`config.mk`:
```
export PLATFORM = asap7
export DESIGN_NAME = uart_tx_from_buf_flat
export DESIGN_NICKNAME = d
export VERILOG_FILES = /design/src/rtl/uart_tx_from_buf_pkg.sv /design/src/rtl/uart_tx_from_buf_if.sv /design/src/rtl/uart_bit_timer.sv /design/src/rtl/uart_tx_from_buf.sv /design/src/flat_wrapper.sv
export SDC_FILE = /design/constraint.sdc
export NUM_CORES = 1
export LEC_CHECK = 0
export BUFFER_PORTS_ARGS = -buffer_cell BUFx2_ASAP7_75t_R
export CAP_MARGIN = 5
export CORE_UTILIZATION = 53
export CORNER = TC
export DETAILED_ROUTE_END_ITERATION = 6
export PLACE_DENSITY = 0.77
export SLEW_MARGIN = 10
export SYNTH_ARGS = -nofsm -noshare
export SYNTH_HDL_FRONTEND = slang
export SYNTH_HIERARCHICAL = 1
export SYNTH_MINIMUM_KEEP_SIZE = 0
export SYNTH_SLANG_ARGS = --single-unit
```
`constraint.sdc`:
```
# times in ps, capacitances in fF
create_clock -name clk -period 350 [get_ports clk]
set_input_delay 70 -clock clk [delete_from_list [all_inputs] [get_ports clk]]
set_output_delay 70 -clock clk [all_outputs]
set_load 2 [all_outputs]
```
`src/rtl/uart_tx_from_buf_pkg.sv`:
```
// Shared constants and types for the ring-buffer-fed UART transmitter.
package uart_tx_from_buf_pkg;

  // Default bit period: 100 MHz / 115200 baud.
  localparam int unsigned UART_CLK_PER_BIT = 868;
  localparam int unsigned LEN_BYTE         = 8;

  typedef enum logic [2:0] {
    StIdle,
    StReq,
    StWait,
    StStart,
    StData,
    StStop
  } tx_state_e;

endpackage

```
`src/rtl/uart_tx_from_buf_if.sv`:
```
// Pop handshake between the byte ring buffer and its consumer.
// master is the consumer that issues orders; slave is the buffer.
interface uart_tx_from_buf_if;

  logic                                       buf_order;
  logic [uart_tx_from_buf_pkg::LEN_BYTE-1:0]  buf_data;
  logic                                       buf_done;

  modport master (
    output buf_order,
    input  buf_data,
    input  buf_done
  );

  modport slave (
    input  buf_order,
    output buf_data,
    output buf_done
  );

endinterface

```
`src/rtl/uart_bit_timer.sv`:
```
// Bit-period timer: tick pulses on the last cycle of every CLK_PER_BIT-cycle
// period, counted from the first cycle after restart is released.
module uart_bit_timer #(
  parameter int unsigned CLK_PER_BIT = 868,
  parameter int unsigned LEN_CNT     = $clog2(CLK_PER_BIT)
) (
  input  logic clk,
  input  logic rstn,
  input  logic restart,
  output logic tick
);

  localparam logic [LEN_CNT-1:0] Terminal = LEN_CNT'(CLK_PER_BIT - 1);

  logic [LEN_CNT-1:0] cnt_q;
  logic [LEN_CNT-1:0] cnt_d;

  assign tick = !restart && (cnt_q == Terminal);

  // Next count: hold at zero while restarting, reload on terminal count.
  always_comb begin
    cnt_d = cnt_q + 1'b1;
    if (restart || tick) begin
      cnt_d = '0;
    end
  end

  // Counter register with synchronous active-low reset.
  always_ff @(posedge clk) begin
    if (!rstn) begin
      cnt_q <= '0;
    end else begin
      cnt_q <= cnt_d;
    end
  end

endmodule

```
`src/rtl/uart_tx_from_buf.sv`:
```
// 8N1 UART transmitter that pulls bytes from the ring buffer over the
// order/done pop handshake. All outputs are registered.
module uart_tx_from_buf
  import uart_tx_from_buf_pkg::*;
#(
  parameter int unsigned CLK_PER_BIT = UART_CLK_PER_BIT,
  parameter int unsigned LEN_CNT     = $clog2(CLK_PER_BIT)
) (
  input  logic                      clk,
  input  logic                      rstn,
  uart_tx_from_buf_if.master        bus,
  output logic                      txd,
  output logic                      busy
);

  tx_state_e             state_q;
  logic [LEN_BYTE-1:0]   shift_q;
  logic [2:0]            idx_q;
  logic                  order_q;
  logic                  txd_q;
  logic                  busy_q;
  logic                  tick;
  logic                  restart;

  // The timer only runs while a frame is on the wire, so it is aligned to
  // the first cycle of the start bit.
  assign restart = (state_q == StIdle) || (state_q == StReq) || (state_q == StWait);

  uart_bit_timer #(
    .CLK_PER_BIT (CLK_PER_BIT),
    .LEN_CNT     (LEN_CNT)
  ) u_bit_timer (
    .clk     (clk),
    .rstn    (rstn),
    .restart (restart),
    .tick    (tick)
  );

  assign bus.buf_order = order_q;
  assign txd           = txd_q;
  assign busy          = busy_q;

  // Pop/frame FSM with shift register and registered outputs.
  always_ff @(posedge clk) begin
    if (!rstn) begin
      state_q <= StIdle;
      shift_q <= '0;
      idx_q   <= '0;
      order_q <= 1'b0;
      txd_q   <= 1'b1;
      busy_q  <= 1'b0;
    end else begin
      order_q <= 1'b0;
      case (state_q)
        StIdle: begin
          state_q <= StReq;
          order_q <= 1'b1;
        end
        StReq: begin
          state_q <= StWait;
        end
        StWait: begin
          // An empty buffer leaves buf_done low; go round again via IDLE.
          if (bus.buf_done) begin
            shift_q <= bus.buf_data;
            state_q <= StStart;
            txd_q   <= 1'b0;
            busy_q  <= 1'b1;
          end else begin
            state_q <= StIdle;
          end
        end
        StStart: begin
          if (tick) begin
            state_q <= StData;
            idx_q   <= '0;
            txd_q   <= shift_q[0];
          end
        end
        StData: begin
          if (tick) begin
            if (idx_q == 3'd7) begin
              state_q <= StStop;
              txd_q   <= 1'b1;
            end else begin
              shift_q <= shift_q >> 1;
              idx_q   <= idx_q + 3'd1;
              txd_q   <= shift_q[1];
            end
          end
        end
        StStop: begin
          // Straight back to REQ so back-to-back bytes cost only two idle cycles.
          if (tick) begin
            state_q <= StReq;
            order_q <= 1'b1;
            busy_q  <= 1'b0;
          end
        end
        default: begin
          state_q <= StIdle;
        end
      endcase
    end
  end

endmodule
```
`src/flat_wrapper.sv`:
```
// flat-port wrapper written by rule: the top's interface ports become plain ports
module uart_tx_from_buf_flat import uart_tx_from_buf_pkg::*;
#(
  parameter int unsigned CLK_PER_BIT = UART_CLK_PER_BIT,
  parameter int unsigned LEN_CNT     = $clog2(CLK_PER_BIT)
)
  (clk, rstn, txd, busy, bus_buf_order, bus_buf_data, bus_buf_done);
  uart_tx_from_buf_if bus_i ();
  input  logic clk;
  input  logic rstn;
  output logic txd;
  output logic busy;
  output wire logic [$bits(bus_i.buf_order)-1:0] bus_buf_order;
  input wire logic [$bits(bus_i.buf_data)-1:0] bus_buf_data;
  input wire logic [$bits(bus_i.buf_done)-1:0] bus_buf_done;
  assign bus_buf_order = bus_i.buf_order;
  assign bus_i.buf_data = bus_buf_data;
  assign bus_i.buf_done = bus_buf_done;
  uart_tx_from_buf #(.CLK_PER_BIT(CLK_PER_BIT), .LEN_CNT(LEN_CNT)) u_core (.clk(clk), .rstn(rstn), .bus(bus_i), .txd(txd), .busy(busy));
endmodule
```
`asap7_excerpts/config.mk`:
```
# Excerpt of asap7/config.mk
# A value set with ?= is a default, which the design's own settings replace.
export DONT_USE_CELLS          = *x1p*_ASAP7* *xp*_ASAP7*
export DONT_USE_CELLS          += SDF* ICG*
export IO_PLACER_H             ?= M4
export IO_PLACER_V             ?= M5
export PLACE_DENSITY ?= 0.60
export MIN_ROUTING_LAYER       ?= M2
export MIN_CLK_ROUTING_LAYER   ?= M4
export MAX_ROUTING_LAYER       ?= M7
```
`asap7_excerpts/tech.lef`:
```
# Excerpt of asap7/lef/asap7_tech_1x_201209.lef
LAYER M2
  TYPE ROUTING ;
  DIRECTION HORIZONTAL ;
  WIDTH 0.018 ;
  PITCH 0.045 0.036 ;
END M2
LAYER M3
  TYPE ROUTING ;
  DIRECTION VERTICAL ;
  PITCH 0.036 ;
  WIDTH 0.018 ;
END M3
LAYER M4
  TYPE ROUTING ;
  DIRECTION HORIZONTAL ;
  PITCH 0.048 ;
  WIDTH 0.024 ;
END M4
LAYER M5
  TYPE ROUTING ;
  DIRECTION VERTICAL ;
  PITCH 0.048 ;
  WIDTH 0.024 ;
END M5
LAYER M6
  TYPE ROUTING ;
  DIRECTION HORIZONTAL ;
  PITCH 0.064 ;
  WIDTH 0.032 ;
END M6
LAYER M7
  TYPE ROUTING ;
  DIRECTION VERTICAL ;
  PITCH 0.064 ;
  WIDTH 0.032 ;
  TYPE ROUTING ;
  DIRECTION VERTICAL ;
END M7
# Excerpt of asap7/lef/asap7sc7p5t_28_R_1x_220121a.lef
SITE asap7sc7p5t
  CLASS CORE ;
  SIZE 0.054 BY 0.270 ;
END asap7sc7p5t
```
`asap7_excerpts/setRC.tcl`:
```
# Excerpt of asap7/setRC.tcl
# Resistance in kohm and capacitance in fF, per um of wire. Final timing uses extracted values instead.
set_layer_rc -layer M2 -resistance 4.62311E-02 -capacitance 1.84542E-01
set_layer_rc -layer M3 -resistance 3.63251E-02 -capacitance 1.53955E-01
set_layer_rc -layer M4 -resistance 2.03083E-02 -capacitance 1.89434E-01
set_layer_rc -layer M5 -resistance 1.93005E-02 -capacitance 1.71593E-01
set_layer_rc -layer M6 -resistance 1.18619E-02 -capacitance 1.76146E-01
set_layer_rc -layer M7 -resistance 1.25311E-02 -capacitance 1.47030E-01
set_wire_rc -signal -resistance 3.23151E-02 -capacitance 1.73323E-01
set_wire_rc -clock -resistance 5.13971E-02 -capacitance 1.44549E-01
```
`asap7_excerpts/cells.lib`:
```
/* An excerpt, not the whole library; the values are those that the flow read. Cells: for some kinds
   of gate, the type with the most instances after synthesis of the first run. Some cells of the
   worst setup path after layout of the first run are included. Some of that path's arcs have their
   delay table, with only the index points near the path's slews and loads. Where several tables fit
   an arc's edges, the slowest sets its delay; tables that set no delay on this path are left out.
   Further tables are examples, with their first few index points only. Units and nominal
   conditions, the same in each file, are given once. Other cells, attributes and tables are
   omitted. */
/* asap7/lib/NLDM/asap7sc7p5t_AO_RVT_TT_nldm_211120.lib.gz */
library (asap7sc7p5t_AO_RVT_TT_nldm_211120) {
  delay_model : table_lookup;
  capacitive_load_unit (1,ff);
  leakage_power_unit : "1pW";
  time_unit : "1ps";
  voltage_unit : "1V";
  nom_temperature : 25;
  nom_voltage : 0.7;
  operating_conditions (PVT_0P7V_25C) {
    process : 1;
    temperature : 25;
    voltage : 0.7;
  }
  lu_table_template (delay_template_7x7_x1) {
    variable_1 : input_net_transition;
    variable_2 : total_output_net_capacitance;
  }
  cell (AO21x1_ASAP7_75t_R) {
    area : 0.08748;
    leakage_power () {
      value : 121.333;
    }
    pin (Y) {
      direction : output;
      function : "(A1 * A2) + (B)";
    }
    pin (A1) {
      direction : input;
      capacitance : 0.556025;
    }
    pin (A2) {
      direction : input;
      capacitance : 0.57002;
    }
    pin (B) {
      direction : input;
      capacitance : 0.570737;
    }
  }
  cell (AO21x2_ASAP7_75t_R) {
    area : 0.10206;
    pin (Y) {
      direction : output;
      function : "(A1 * A2) + (B)";
      timing () {
        related_pin : "A2";
        timing_sense : positive_unate;
        timing_type : combinational;
        cell_fall (delay_template_7x7_x1) {
          index_1 ("20, 40, 80");
          index_2 ("11.52, 23.04");
          values ( \
            "47.2686, 66.2733", \
            "53.2107, 72.2346", \
            "62.551, 81.6795" \
          );
        }
      }
    }
    pin (A1) {
      direction : input;
      capacitance : 0.556339;
    }
    pin (A2) {
      direction : input;
      capacitance : 0.5718;
    }
    pin (B) {
      direction : input;
      capacitance : 0.572446;
    }
  }
}
/* asap7/lib/NLDM/asap7sc7p5t_OA_RVT_TT_nldm_211120.lib.gz */
library (asap7sc7p5t_OA_RVT_TT_nldm_211120) {
  lu_table_template (delay_template_7x7_x1) {
    variable_1 : input_net_transition;
    variable_2 : total_output_net_capacitance;
  }
  cell (OA211x2_ASAP7_75t_R) {
    area : 0.11664;
    pin (Y) {
      direction : output;
      function : "(A1 * B * C) + (A2 * B * C)";
      timing () {
        related_pin : "B";
        timing_sense : positive_unate;
        timing_type : combinational;
        when : "(A1 * !A2 * C)";
        cell_rise (delay_template_7x7_x1) {
          index_1 ("5, 10, 20");
          index_2 ("1.44, 2.88, 5.76");
          values ( \
            "26.8818, 31.0281, 37.9467", \
            "28.1596, 32.3016, 39.224", \
            "30.5514, 34.6914, 41.607" \
          );
        }
      }
    }
    pin (A1) {
      direction : input;
      capacitance : 0.488092;
    }
    pin (A2) {
      direction : input;
      capacitance : 0.516908;
    }
    pin (B) {
      direction : input;
      capacitance : 0.393812;
    }
    pin (C) {
      direction : input;
      capacitance : 0.404454;
    }
  }
}
/* asap7/lib/NLDM/asap7sc7p5t_SEQ_RVT_TT_nldm_220123.lib */
library (asap7sc7p5t_SEQ_RVT_TT_nldm_220123) {
  power_lut_template (passive_power_template_7x1) {
    variable_1 : input_transition_time;
  }
  cell (DFFHQNx1_ASAP7_75t_R) {
    area : 0.2916;
    leakage_power () {
      value : 229.737;
    }
    pin (QN) {
      direction : output;
      function : "IQN";
    }
    pin (CLK) {
      direction : input;
      capacitance : 0.474736;
      internal_power () {
        when : "(!D * !QN)";
        fall_power (passive_power_template_7x1) {
          index_1 ("5, 10, 20");
          values ( \
            "0.573837, 0.570405, 0.564506" \
          );
        }
      }
    }
    pin (D) {
      direction : input;
      capacitance : 0.558822;
    }
    ff (IQN,IQNN) {
      clocked_on : "CLK";
      next_state : "!D";
    }
  }
}
/* asap7/lib/NLDM/asap7sc7p5t_SIMPLE_RVT_TT_nldm_211120.lib.gz */
library (asap7sc7p5t_SIMPLE_RVT_TT_nldm_211120) {
  lu_table_template (delay_template_7x7_x1) {
    variable_1 : input_net_transition;
    variable_2 : total_output_net_capacitance;
  }
  cell (NAND2x1_ASAP7_75t_R) {
    area : 0.08748;
    leakage_power () {
      value : 91.2355;
    }
    pin (Y) {
      direction : output;
      function : "(!A) + (!B)";
      timing () {
        related_pin : "A";
        timing_sense : negative_unate;
        timing_type : combinational;
        cell_fall (delay_template_7x7_x1) {
          index_1 ("10, 20, 40");
          index_2 ("0.72, 1.44");
          values ( \
            "8.81233, 10.9406", \
            "10.6367, 13.1409", \
            "13.2224, 16.3091" \
          );
        }
      }
    }
    pin (A) {
      direction : input;
      capacitance : 0.990183;
    }
    pin (B) {
      direction : input;
      capacitance : 0.990331;
    }
  }
  cell (NOR2x1_ASAP7_75t_R) {
    area : 0.08748;
    pin (Y) {
      direction : output;
      function : "(!A * !B)";
      timing () {
        related_pin : "A";
        timing_sense : negative_unate;
        timing_type : combinational;
        cell_rise (delay_template_7x7_x1) {
          index_1 ("10, 20, 40");
          index_2 ("1.44, 2.88");
          values ( \
            "13.9278, 19.6124", \
            "16.6966, 22.4117", \
            "20.6124, 27.3509" \
          );
        }
      }
    }
    pin (A) {
      direction : input;
      capacitance : 1.00136;
    }
    pin (B) {
      direction : input;
      capacitance : 1.01718;
    }
  }
  cell (OR4x1_ASAP7_75t_R) {
    area : 0.10206;
    pin (Y) {
      direction : output;
      function : "(A) + (B) + (C) + (D)";
      timing () {
        related_pin : "C";
        timing_sense : positive_unate;
        timing_type : combinational;
        cell_fall (delay_template_7x7_x1) {
          index_1 ("20, 40");
          index_2 ("0.72, 1.44");
          values ( \
            "39.0437, 43.1296", \
            "42.902, 46.9748" \
          );
        }
      }
    }
    pin (A) {
      direction : input;
      capacitance : 0.596175;
    }
    pin (B) {
      direction : input;
      capacitance : 0.551855;
    }
    pin (C) {
      direction : input;
      capacitance : 0.547777;
    }
    pin (D) {
      direction : input;
      capacitance : 0.567232;
    }
  }
}
```
* Word level (Yosys, flattened, before mapping) *
Index checks and enable logic that the tools add are counted.

storage, ports and cells
  register bits after elaboration = 27
  latch bits = 0
  bits in writable memories = 0
  ROM bits = 0
  input bits = 11
  output and inout port bits = 3
  logic and storage cells = 63
  memories = 0

cells by class
  add/subtract/negate cells = 2
  multiply operators = 0
  divide/modulo/power cells = 0
  magnitude comparators = 0
  equality and inequality tests = 13
  shift operators = 0
  multiplexer cells = 24
  bitwise gates (word level) = 1
  reductions and logical operators = 16

operators with widths
  cell                                                   number
  two-way mux 8 bit                                      3
  two-way mux 3 bit                                      7
  one-hot mux 3 bit (6 select lines)                     1
  one-hot mux 8 bit (2 select lines)                     1
  AND reduction 4 bit                                    4
  adder 10 x 1 -> 10 bit, second input constant          1
  equality test 10 bit, second input constant            1
  inequality test 2 bit, second input constant           5
  equality test 3 bit, second input constant             3
  two-way mux 1 bit                                      7
  equality test 3 x 2 -> 1 bit, second input constant    2
  one-hot mux 3 bit (2 select lines)                     1
  nonzero test 2 bit                                     3
  one-hot mux 1 bit (2 select lines)                     2
  adder 3 x 1 -> 3 bit, second input constant            1
  equality test 3 x 1 -> 1 bit, second input constant    1
  logical NOT 3 bit                                      1
  logical OR 1 bit                                       3
  one-hot mux 1 bit (3 select lines)                     1
  AND reduction 3 bit                                    1
  nonzero test 3 bit                                     1
  two-way mux 2 bit                                      1
  inequality test 2 x 1 -> 1 bit, second input constant  1
  OR reduction 2 bit                                     1
  3 further kinds                                        3

* Depth between registers and ports, before layout *
Gate-level depths: netlist of the first run.

  depth in word-level cells = 7
  mapped depth = 10
  depth with buffers taken out = 8

* Cells and area by module *
The synthesis of the first run kept the hierarchy.

by module, submodules not included
  module            instances  cells each  area an instance (um^2)  sequential area each (um^2)
  uart_tx_from_buf  1          110         13.938                   4.957
  uart_bit_timer    1          44          6.299                    2.916

* Worst setup path after synthesis of the first run *
No wires, ideal clock.

  path kind = register to register
  start = register u_core.u_bit_timer.cnt_q[0]
  end = register u_core.shift_q[1]
  library setup time = 20.1 ps
  arrival = 334.9 ps
  data required time = 329.9 ps
  path slack = -5.0 ps
  cell stages (with the launch flop) = 11
  path buffers = 2
  clock period less this slack = 355.0 ps
  path through = DFFHQNx1 > OR4x1 > OR4x1 > NOR2x1 > NAND2x1 > OR3x1 > AO21x1 > BUFx6f > BUFx12f > NAND2x1 > OA211x2

between the ends
  longest elaborated chain between the ends = 4

RTL lines
  element                          RTL line                source
  start: declaration               uart_bit_timer.sv:15    logic [LEN_CNT-1:0] cnt_q;
  start signal: assignment         uart_bit_timer.sv:33    cnt_q <= cnt_d;
  equality test 10 bit             uart_bit_timer.sv:18    assign tick = !restart && (cnt_q == Terminal);
  logical AND 1 bit                uart_bit_timer.sv:18
  named net u_core.tick            uart_tx_from_buf.sv:22  logic tick;
  inequality test 2 bit (no line)  -
  AND reduction 4 bit (no line)    -
  end signal: assignment           uart_tx_from_buf.sv:65  shift_q <= bus.buf_data;
  end signal: assignment           uart_tx_from_buf.sv:86  shift_q <= shift_q >> 1;
  end: declaration                 uart_tx_from_buf.sv:17  logic [LEN_BYTE-1:0] shift_q;

The timed path passes the listed nets, and every way through them passes these cells.
A chain may end at the register's enable or synchronous reset.

* Worst setup path in the final report of the first run *
  start = register u_core.u_bit_timer.cnt_q[6]
  end = register u_core.shift_q[2]

Same word-level chain as after synthesis.

* Use of the excerpt's cells after synthesis of the first run *
instances and area
  cell type         number  total area (um^2)
  DFFHQNx1          27      7.873
  NAND2x1           21      1.837
  AO21x1            14      1.225
  OA211x2           12      1.400
  NOR2x1            12      1.050
  OR4x1             3       0.306
  other types (23)  65      6.546
  all cells         154     20.237

* Cell delays on the worst setup path of the routed design of the first run *
Extracted parasitics: loads include the wires, and delays are computed at the effective capacitance, not at the whole load.

launch
  path kind = register to register
  clock arrival at the launching flip-flop = 50.7 ps

arcs
  cell type  arc      edge in and out  input wire delay (ps)  input transition (ps)  load capacitance (fF)  cell delay (ps)  arrival at the output (ps)
  DFFHQNx1   CLK->QN  rise->fall       0.0                    45.8                   3.05                   71.3             122.0
  OR4x1      C->Y     fall->fall       0.3                    36.6                   0.66                   41.9             164.2
  OR4x1      B->Y     fall->fall       0.1                    13.5                   1.73                   41.5             205.7
  NOR2x1     A->Y     fall->rise       0.1                    21.5                   1.80                   18.4             224.2
  NAND2x1    A->Y     rise->fall       0.2                    21.3                   1.34                   13.0             237.4
  OR3x1      B->Y     fall->fall       0.0                    16.5                   3.33                   41.1             278.5
  AO21x2     A2->Y    fall->fall       0.3                    30.2                   12.15                  50.0             328.9
  NAND2x1    B->Y     fall->rise       2.8                    50.4                   0.56                   18.3             349.9
  OA211x2    B->Y     rise->rise       0.1                    19.1                   0.75                   28.3             378.3

at the end point
  arrival = 378.4 ps
  data required time = 390.1 ps
  path slack = 11.7 ps

==> impl_metrics.csv, run 1 <==
group,metric,value,unit
timing,final_hold_viol_count,0,
timing,fin_skew,4.74,ps
setup_path,cp-startpoint,"u_core/u_bit_timer/cnt_q[6]$_SDFF_PP0_",
die,fp.coreArea,36.2,um2
timing,max_freq,2.96,GHz
timing,tns,0,ps
detailed_routing,drc,0,
final_layout,multi_input_area,10.7,um2
synthesis,synthDistinctLibCells,29,
detailed_routing,wire_per_inst,1.44,um
final_layout,final_cell_mix,"27 x DFFHQNx1, 21 x NAND2x1, 16 x BUFx2",
final_layout,antennaDiodeCount,0,
synthesis,synth-simple-area-share,30.4,%
worst_hold_path,holdPathEnd,"u_core/txd$_SDFFE_PN1P_",
timing,maxSlewHeadroom,74.1,%
worst_hold_path,worstHoldPathCells,2,
final_layout,drive_gt1_share,35.3,%
die,rows,22,
clock_tree,root_buffer,"BUFx2",
detailed_routing,routed_wl,309,um
final_layout,area_growth,10.8,%
synthesis,synth_xor_area_share,1.59,%
worst_hold_path,hold_class,"in2reg",
clock_tree,clkTransAtPathRegs,46,ps
final_layout,seqCellArea,7.87,um2
synthesis,synth_compound_area_share,20.9,%
final_layout,fillers,199,
setup_path,r2r_cells,8,
placement,placed_area,22.0,um2
grt,grt_pass1_wl,539,um
detailed_routing,route.detailed.vias_per_inst,6.33,
final_layout,final_common_cell,"DFFHQNx1",
grt,overflow,0,
run,maxCapViolCount,0,
final_layout,postLayoutCellArea,22.4,um2
setup_path,cp.required,390,ps
power,total_power,167,uW
die,start_util,55.8,%
setup_path,worstPathMaxFanout,15,
timing,setup_slack,11.7,ps
setup_path,start_kind,"flip-flop",
clock_tree,clock-sinks,27,
synthesis,ys_ff_latch,27,
worst_hold_path,hp-start,"rstn",
timing,setup_violations,0,
placement,io_buffers,13,
die,dieArea,66.9,um2
placement,dp_hpwl,240,um
clock_tree,clockBufferDepth,2,
power,power.density,7450,mW/mm2
timing,worstMarginPinSlew,82.8,ps
clock_tree,cts-buffers-inserted,3,
timing,period_needed,338,ps
grt,grt_max_degree,18,
grt,grt_usage,6.05,%
die,pin_count,14,
clock_tree,tritoncts,"built",
placement,gp_congestion,0.473,
synthesis,syn_inst,154,
timing,slew_viol_final,0,
timing,finalCritPeriodShare,96.6,%
timing,rsz0062_at_grt,"false",
clock_tree,clk_latency,51,ps
setup_path,reg2reg_to,"u_core/shift_q[2]$_SDFFE_PN0P_",
clock_tree,cts_hold_buf,0,
timing,hold_slack,44.9,ps
setup_path,regToRegSetupSlack,12,ps
final_layout,nets,182,
final_layout,final_util,61.9,%
die,die_h,8.18,um
detailed_routing,vias,1355,
synthesis,syn-cell-area,20.2,um2
detailed_routing,drt-initial-drc-count,22,
power,leakage,20.1,nW
setup_path,reg2reg_from,"u_core/u_bit_timer/cnt_q[6]$_SDFF_PP0_",
grt,first_global_vias,1336,
power,ir_drop,2.16,mV
synthesis,synth_nets,165,
final_layout,layoutNonFillerInstCount,214,
placement,dp.cells,210,
setup_path,cp-end-kind,"flip-flop",
synthesis,syn_avg_cell_area,0.131,um2
setup_path,path_class,"reg2reg",
synthesis,ys_seq_area_share,38.9,%
synthesis,synth_comb_area_leader,"simple AND/OR/NAND/NOR gates",
synthesis,synth-adder-area-share,0,%
detailed_routing,ant_nets,0,
die,die_w,8.18,um
status,outcome,"finished clean",
setup_path,crit_arrival,378,ps
synthesis,yosys_warnings,34,
placement,dp_slack,-6.01,ps
detailed_routing,drtPass1Iterations,3,
clock_tree,htreeDepth,1,
==> synthesized netlist by cell type <==
library cell  instances  area share, %
BUFx3                 3            1.3
DFFHQNx1             27             39
AO21x1               14            6.1
AND4x2                1           0.58
AOI21x1               1           0.58
AO32x1                1           0.58
OR4x1                 3            1.5
NOR3x1                1           0.79
OR4x2                 1           0.58
OA21x2                6            3.0
AOI211x1              1           0.86
NAND2x1              21            9.1
AND3x1               11            4.8
AND2x4                1           0.72
INVx3                 1           0.36
BUFx2                 1           0.36
OR2x2                 3            1.3
XOR2x2                2            1.6
OR5x2                 1           0.65
NOR2x1               12            5.2
AND2x2                4            1.7
OR3x1                 7            3.0
INVx1                 7            1.5
BUFx6f                4            2.9
INVx5                 1           0.50
AND3x2                1           0.50
OA211x2              12            6.9
OAI21x1               5            2.9
BUFx12f               1            1.3
==> kinds of logic (layout without fill, tap and decap cells) <==
group | count (synthesis) | in the layout
compound gates | 40 | 40
xor+xnor | 2 | 2
buf+inv | 18 | 34
flops | 27 | 27
simple gates | 67 | 67
==> worst max-delay path by stage <==
stage / end / slack, ps
3_5_place_dp: u_core/shift_q[7]$_SDFFE_PN0P_ / -6
3_3_place_gp: u_core/shift_q[7]$_SDFFE_PN0P_ / 0.2
2_1_floorplan: u_core/shift_q[1]$_SDFFE_PN0P_ / -0.5
6_report: u_core/shift_q[2]$_SDFFE_PN0P_ / 12
5_1_grt: u_core/shift_q[3]$_SDFFE_PN0P_ / 4
4_1_cts: u_core/shift_q[0]$_SDFFE_PN0P_ / 14
==> critical path: stages, from the launching register on <==
cell,delay (ps)
DFFHQNx1,71
OR4x1,42
OR4x1,41
NOR2x1,18
NAND2x1,13
OR3x1,41
AO21x2,50
NAND2x1,18
OA211x2,28
==> cell type report <==
cell class	count	share of cell area, %
Inverter	9	2.15
Sequential cell	27	35.1
Multi-Input combinational cell	109	47.8
Clock buffer	4	1.89
Tap cell	44	5.72
Timing Repair Buffer	21	7.35
==> what timing repair did <==
item / CTS / global route
endpoints found under the setup margin: 8 / 0
setup buffers: 0 / 0
resized for setup: 1 / 0
==> registers in the layout (all words and copies together), names as in the netlist <==
signal                    flops
u_core/u_bit_timer/cnt_q     10
u_core/shift_q                8
u_core/idx_q                  3
u_core/state_q                3
u_core/bus.buf_order          1
u_core/busy                   1
u_core/txd                    1
==> metal layers <==
| layer | GRT usage, % | routed length, um | vias up |
|---|---|---|---|
| M1 | - | - | 563 |
| M4 | 1.55 | 20 | 5 |
| M2 | 13.4 | 131 | 733 |
| M7 | 0 | 0 | - |
| M5 | 1.69 | 5 | 0 |
| M3 | 12.7 | 153 | 54 |
| M6 | 0 | 0 | 0 |
==> power by group <==
group          internal [mW]  switching [mW]
logic                 0.0114          0.0108
registers             0.0948         0.00197
clock network         0.0209          0.0272
total                  0.127          0.0399
Power figures use the tool's default switching activity.
==> run 2, diff against run 1 <==
- SYNTH_HIERARCHICAL: 1 -> unset
- SYNTH_MINIMUM_KEEP_SIZE: 0 -> unset
==> impl_metrics.csv, run 2 <==
group,metric,value,unit
status,outcome,"finished clean",
detailed_routing,m4WireLength,20,um
synthesis,synth_most_common_cell,"DFFHQNx1",
detailed_routing,drt-initial-drc-count,34,
timing,rsz0062_at_grt,"false",
final_layout,largest-register,"u_core.u_bit_timer.cnt_q",
synthesis,synth_flop_cell,"DFFHQNx1",
detailed_routing,wire_per_inst,1.35,um
detailed_routing,vias,1314,
setup_path,worstPathMaxFanout,15,
synthesis,async_flop_share,0,%
synthesis,synth_compound_area_share,21.0,%
grt,overflow,0,
clock_tree,cts_hold_buf,0,
detailed_routing,routed_wl,295,um
detailed_routing,wl_m3,138,um
timing,fin_skew,4.80,ps
synthesis,synth_comb_area_leader,"simple AND/OR/NAND/NOR gates",
grt,grt_max_degree,22,
synthesis,synth-simple-area-share,29.2,%
timing,period_needed,287,ps
power,power.density,6950,mW/mm2
synthesis,synth_nets,176,
synthesis,synth_top_area_share,37.8,%
final_layout,final_common_cell,"DFFHQNx1",
final_layout,final_cell_mix,"27 x DFFHQNx1, 18 x INVx1, 17 x BUFx2",
timing,finalCritPeriodShare,82.0,%
final_layout,antennaDiodeCount,0,
die,start_util,56.5,%
synthesis,synth-adder-area-share,0,%
grt,first_global_vias,1283,
detailed_routing,route.detailed.vias_per_inst,6.03,
detailed_routing,wl_m2,126,um
clock_tree,cts_resized,0,
grt,grt_pass1_wl,522,um
final_layout,largest_register_ff_count,10,
die,die_w,8.27,um
clock_tree,clockBufferDepth,2,
die,rows,22,
clock_tree,cts-buffers-inserted,3,
timing,maxSlewHeadroom,75.4,%
timing,slew_viol_final,0,
synthesis,netlist_top_cells_area,"DFFHQNx1 38%, OAI21x1 6.7%, AND3x1 5.9%",
die,die_h,8.27,um
final_layout,fillers,188,
power,total_power,155,uW
synthesis,syn_avg_cell_area,0.126,um2
final_layout,area_growth,7.00,%
placement,dp_hpwl,222,um
grt,busiest_layer,"M2",
die,fp.coreArea,36.9,um2
final_layout,drive_gt1_share,32.8,%
synthesis,synth_top_area_cell,"DFFHQNx1",
detailed_routing,drtPass1Iterations,3,
synthesis,syn-cell-area,20.8,um2
clock_tree,htreeDepth,1,
worst_hold_path,hold_class,"in2reg",
die,pin_count,14,
synthesis,yosys_warnings,1,
setup_path,cp.required,401,ps
timing,final_hold_viol_count,0,
timing,tns,0,ps
timing,setup_violations,0,
timing,hold_slack,47.8,ps
setup_path,r2r_cells,6,
run,maxCapViolCount,0,
grt,grt_usage,5.86,%
setup_path,start_kind,"flip-flop",
worst_hold_path,worstHoldPathCells,4,
detailed_routing,ant_nets,0,
grt,m4_usage,1.47,%
timing,worstMarginPinSlew,78.7,ps
detailed_routing,drc,0,
synthesis,synthDistinctLibCells,29,
synthesis,ys_top_cells_by_count,"27 x DFFHQNx1, 18 x INVx1, 14 x AND3x1, 13 x AND2x2, 13 x NOR2x1",
placement,io_buffers,13,
timing,max_freq,3.49,GHz
clock_tree,clock-sinks,27,
synthesis,ys_seq_area_share,37.8,%
clock_tree,root_buffer,"BUFx2",
final_layout,nets,186,
setup_path,path_class,"reg2reg",
synthesis,synth_xor_area_share,1.54,%
synthesis,syn_inst,165,
clock_tree,post-cts-setup-buffer-count,0,
power,ir_drop,2.21,mV
clock_tree,clk_latency,50,ps
die,dieArea,68.4,um2
grt,use_m3,11.3,%
synthesis,ys_ff_latch,27,
setup_path,cp-end-kind,"flip-flop",
placement,gp_congestion,0.517,
grt,m2_usage,13.6,%
clock_tree,clkTransAtPathRegs,43,ps
clock_tree,tritoncts,"built",
power,leakage,20.2,nW
setup_path,crit_arrival,338,ps
final_layout,largestRegisters,"u_core.u_bit_timer.cnt_q (10), u_core.shift_q (8)",
-- run 2: cell type report --
class                           count  area (um2)  area share, %
Sequential cell                    27        7.87           35.3
Multi-Input combinational cell    108        10.8           48.4
Inverter                           19       0.846           3.79
Tap cell                           44        1.28           5.75
Clock buffer                        4       0.292           1.31
Timing Repair Buffer               16        1.21           5.42
-- run 2: cells by family after synthesis --
family / count (synthesis)
XOR/XNOR: 2
AND/OR/NAND/NOR: 67
buffers and inverters: 30
AO/OA/AOI/OAI: 39
flip-flops: 27
-- run 2: worst paths after layout --
check	end	startpoint	slack (ps)
setup / recovery	u_core.shift_q[2]$_SDFFE_PN0P_	u_core.state_q[2]$_SDFFE_PN0P_	63
hold / removal	u_core.shift_q[7]$_SDFFE_PN0P_	bus_buf_data[7]	48
setup reg to reg	u_core.shift_q[2]$_SDFFE_PN0P_	u_core.state_q[2]$_SDFFE_PN0P_	63
hold reg to reg	u_core.shift_q[7]$_SDFFE_PN0P_	u_core.shift_q[7]$_SDFFE_PN0P_	67
-- run 2: metal layers --
layer / vias to the layer above / share of wire [%]
M7: - / 0
M6: 0 / 0
M5: 0 / 3.1
M4: 9 / 6.8
M3: 48 / 47
M2: 680 / 43
M1: 577 / -
-- run 2: critical path: stages (launching register included) --
cell	delay [ps]
DFFHQNx1	88
INVx2	34
AND4x2	51
AO21x1	23
BUFx3	35
OAI21x1	16
OA211x2	37
-- run 2: report_power, final --
group	total (mW)	internal, mW	switching (mW)
clock	0.0374	0.0117	0.0257
sequential	0.0992	0.0955	0.00368
combinational	0.0185	0.00949	0.00903
-- run 2: through the flow --
stage               setup WS (ps)  cell area [um2]  instances  util, %
detailed placement           68.0             22.0        214     59.7
floorplan                    78.6             20.8        165        -
global route                 55.5             22.3        218     60.5
global placement             71.9             22.0        214     59.7
finish                       63.1             22.3        218     60.5
CTS                          63.6             22.3        218     60.5
==> run 3, diff against run 2 <==
- CORE_UTILIZATION: 53 -> 59
- PLACE_DENSITY: 0.77 -> 0.81
- clock period: 350 -> 271 ps (I/O delays scaled with it)
==> impl_metrics.csv, run 3 (synthesis gave the netlist of run 2 again) <==
group,metric,value,unit
status,outcome,"finished clean",
timing,worstMarginPinSlew,76.4,ps
final_layout,layoutNonFillerInstCount,227,
die,dieArea,63.1,um2
worst_hold_path,hold_class,"in2reg",
setup_path,worst_path_max_delay_cell,"DFFHQNx1",
detailed_routing,routed_wl,313,um
grt,grt_max_degree,21,
power,p_int,185,uW
die,die_h,7.94,um
timing,slew_viol_final,0,
power,total_power,240,uW
setup_path,cpMostUsedCell,"AND4x1",
final_layout,antennaDiodeCount,0,
detailed_routing,top_layer_used,"M5",
detailed_routing,vias,1392,
timing,finalCritPeriodShare,97.1,%
detailed_routing,wl_m3,159,um
power,ir_drop,9.68,mV
power,leakage,23.2,nW
setup_path,path_delay_family,"simple AND/OR/NAND/NOR gates",
clock_tree,clk_latency,53,ps
grt,grt_usage,6.82,%
timing,setup_violations,0,
setup_path,regToRegSetupSlack,8,ps
worst_hold_path,worstHoldPathCells,4,
power,p_seq_share,52.4,%
die,die_w,7.94,um
clock_tree,root_buffer,"BUFx2",
clock_tree,clockBufferDepth,2,
detailed_routing,drt-initial-drc-count,46,
grt,overflow,0,
die,start_util,62.5,%
clock_tree,cts-buffers-inserted,3,
final_layout,final_cell_mix,"27 x DFFHQNx1, 18 x INVx1, 16 x BUFx2",
final_layout,largest_register_ff_count,10,
detailed_routing,route.detailed.vias_per_inst,6.13,
clock_tree,tritoncts,"built",
timing,maxSlewHeadroom,76.1,%
placement,dp_slack,10.3,ps
setup_path,path_class,"reg2reg",
power,power.density,10200,mW/mm2
setup_path,worstPathMaxFanout,5,
detailed_routing,m4WireLength,22,um
final_layout,final_util,71.0,%
clock_tree,cts_hold_buf,0,
timing,fin_skew,5.71,ps
detailed_routing,ant_nets,0,
detailed_routing,wire_per_inst,1.38,um
placement,io_buffers,13,
timing,setup_slack,7.73,ps
timing,tns,0,ps
setup_path,slowest_delay,70,ps
run,maxCapViolCount,0,
power,clkPwrFrac,35.8,%
die,rows,21,
clock_tree,htreeDepth,1,
timing,max_freq,3.80,GHz
setup_path,path_buf_inv,1,
final_layout,drive_gt1_share,36.8,%
power,switching_share,22.9,%
detailed_routing,drtPass1Iterations,3,
die,pin_count,14,
final_layout,area_growth,13.6,%
final_layout,final_common_cell,"DFFHQNx1",
clock_tree,clock-sinks,27,
power,power_switching,55.0,uW
setup_path,start_kind,"flip-flop",
detailed_routing,wl_m2,121,um
setup_path,crit_arrival,306,ps
timing,rsz0062_at_grt,"false",
setup_path,crit_chain,"AND4x1 -> AND5x1 -> BUFx3 -> AND4x1 -> AO21x1 -> OA21x2",
power,p_comb_share,11.9,%
worst_hold_path,hp-start,"bus_buf_data[7]",
timing,final_hold_viol_count,0,
placement,gp_congestion,0.474,
worst_hold_path,holdPathEnd,"u_core.shift_q[7]$_SDFFE_PN0P_",
die,fp.coreArea,33.4,um2
placement,dp_hpwl,235,um
final_layout,nets,197,
detailed_routing,drc,0,
grt,first_global_vias,1357,
setup_path,reg2reg_to,"u_core.idx_q[2]$_SDFFE_PN0P_",
setup_path,r2r_cells,6,
setup_path,reg2reg_from,"u_core.u_bit_timer.cnt_q[3]$_SDFF_PP0_",
grt,grt_pass1_wl,550,um
final_layout,largest-register,"u_core.u_bit_timer.cnt_q",
setup_path,cp.required,313,ps
clock_tree,clkTransAtPathRegs,50,ps
placement,dp.cells,222,
final_layout,largestRegisters,"u_core.u_bit_timer.cnt_q (10), u_core.shift_q (8)",
timing,period_needed,263,ps
setup_path,cp-end-kind,"flip-flop",
[run 3: cell types whose count changed in the layout (fill, tap and decap cells not counted)]
cell    change
BUFx3       +9
BUFx6f      +2
BUFx2       -1
BUFx24      +1
[run 3: power groups by stage]
stage	Combinational, mW	Clock (mW)	Sequential [mW]
after floorplan	0.0254	0	0.131
after global placement	0.0280	0	0.131
after detailed placement	0.0284	0	0.132
after CTS	0.0286	0.0859	0.126
after global routing	0.0298	0.0890	0.126
final	0.0285	0.0860	0.126
[run 3: area by class of cell]
type,count,area [um2]
clock buffer,4,0.656
fill,177,9.68
inverter,19,0.846
multi-input combinational,108,10.8
sequential,27,7.87
tap,42,1.22
timing repair buffer,27,2.29
[run 3: worst max path at each step]
| stage | from | endpoint | slack (ps) | depth (start not counted) |
|---|---|---|---|---|
| 6_report | u_core.u_bit_timer.cnt_q[3]$_SDFF_PP0_ | u_core.idx_q[2]$_SDFFE_PN0P_ | 8 | 6 |
| 5_1_grt | u_core.u_bit_timer.cnt_q[7]$_SDFF_PP0_ | u_core.idx_q[2]$_SDFFE_PN0P_ | 3 | 6 |
| 4_1_cts | u_core.u_bit_timer.cnt_q[3]$_SDFF_PP0_ | u_core.idx_q[2]$_SDFFE_PN0P_ | 5 | 6 |
| 3_5_place_dp | u_core.u_bit_timer.cnt_q[3]$_SDFF_PP0_ | u_core.idx_q[2]$_SDFFE_PN0P_ | 10 | 6 |
| 3_3_place_gp | u_core.u_bit_timer.cnt_q[3]$_SDFF_PP0_ | u_core.idx_q[2]$_SDFFE_PN0P_ | 16 | 6 |
| 2_1_floorplan | u_core.u_bit_timer.cnt_q[1]$_SDFF_PP0_ | u_core.u_bit_timer.cnt_q[9]$_SDFF_PP0_ | 1 | 5 |
[run 3: worst reg2reg max path, stage by stage (launching register included)]
cell and delay (ps):
DFFHQNx1 70, AND4x1 33, AND5x1 50, BUFx3 29, AND4x1 33, AO21x1 17, OA21x2 21
[run 3: per-stage QoR]
step                      hold slack (ps)  cell area [um2]
after global placement               68.2             22.9
after global routing                 29.1             23.7
after floorplan                      66.1             20.8
after CTS                            29.2             23.6
final                                29.3             23.7
after detailed placement             68.5             22.9
[run 3: what timing repair did]
action	4_1_cts	5_1_grt
resized for setup	0	0
endpoints found under the setup margin	0	1
setup buffers	0	1
endpoints found under the hold margin	0	0
[run 3: per-layer routing]
layer	up-vias	track usage [%]
M7	-	0
M1	599	-
M2	737	14.8
M6	0	0
M4	8	1.84
M3	48	14.0
M5	0	2.62
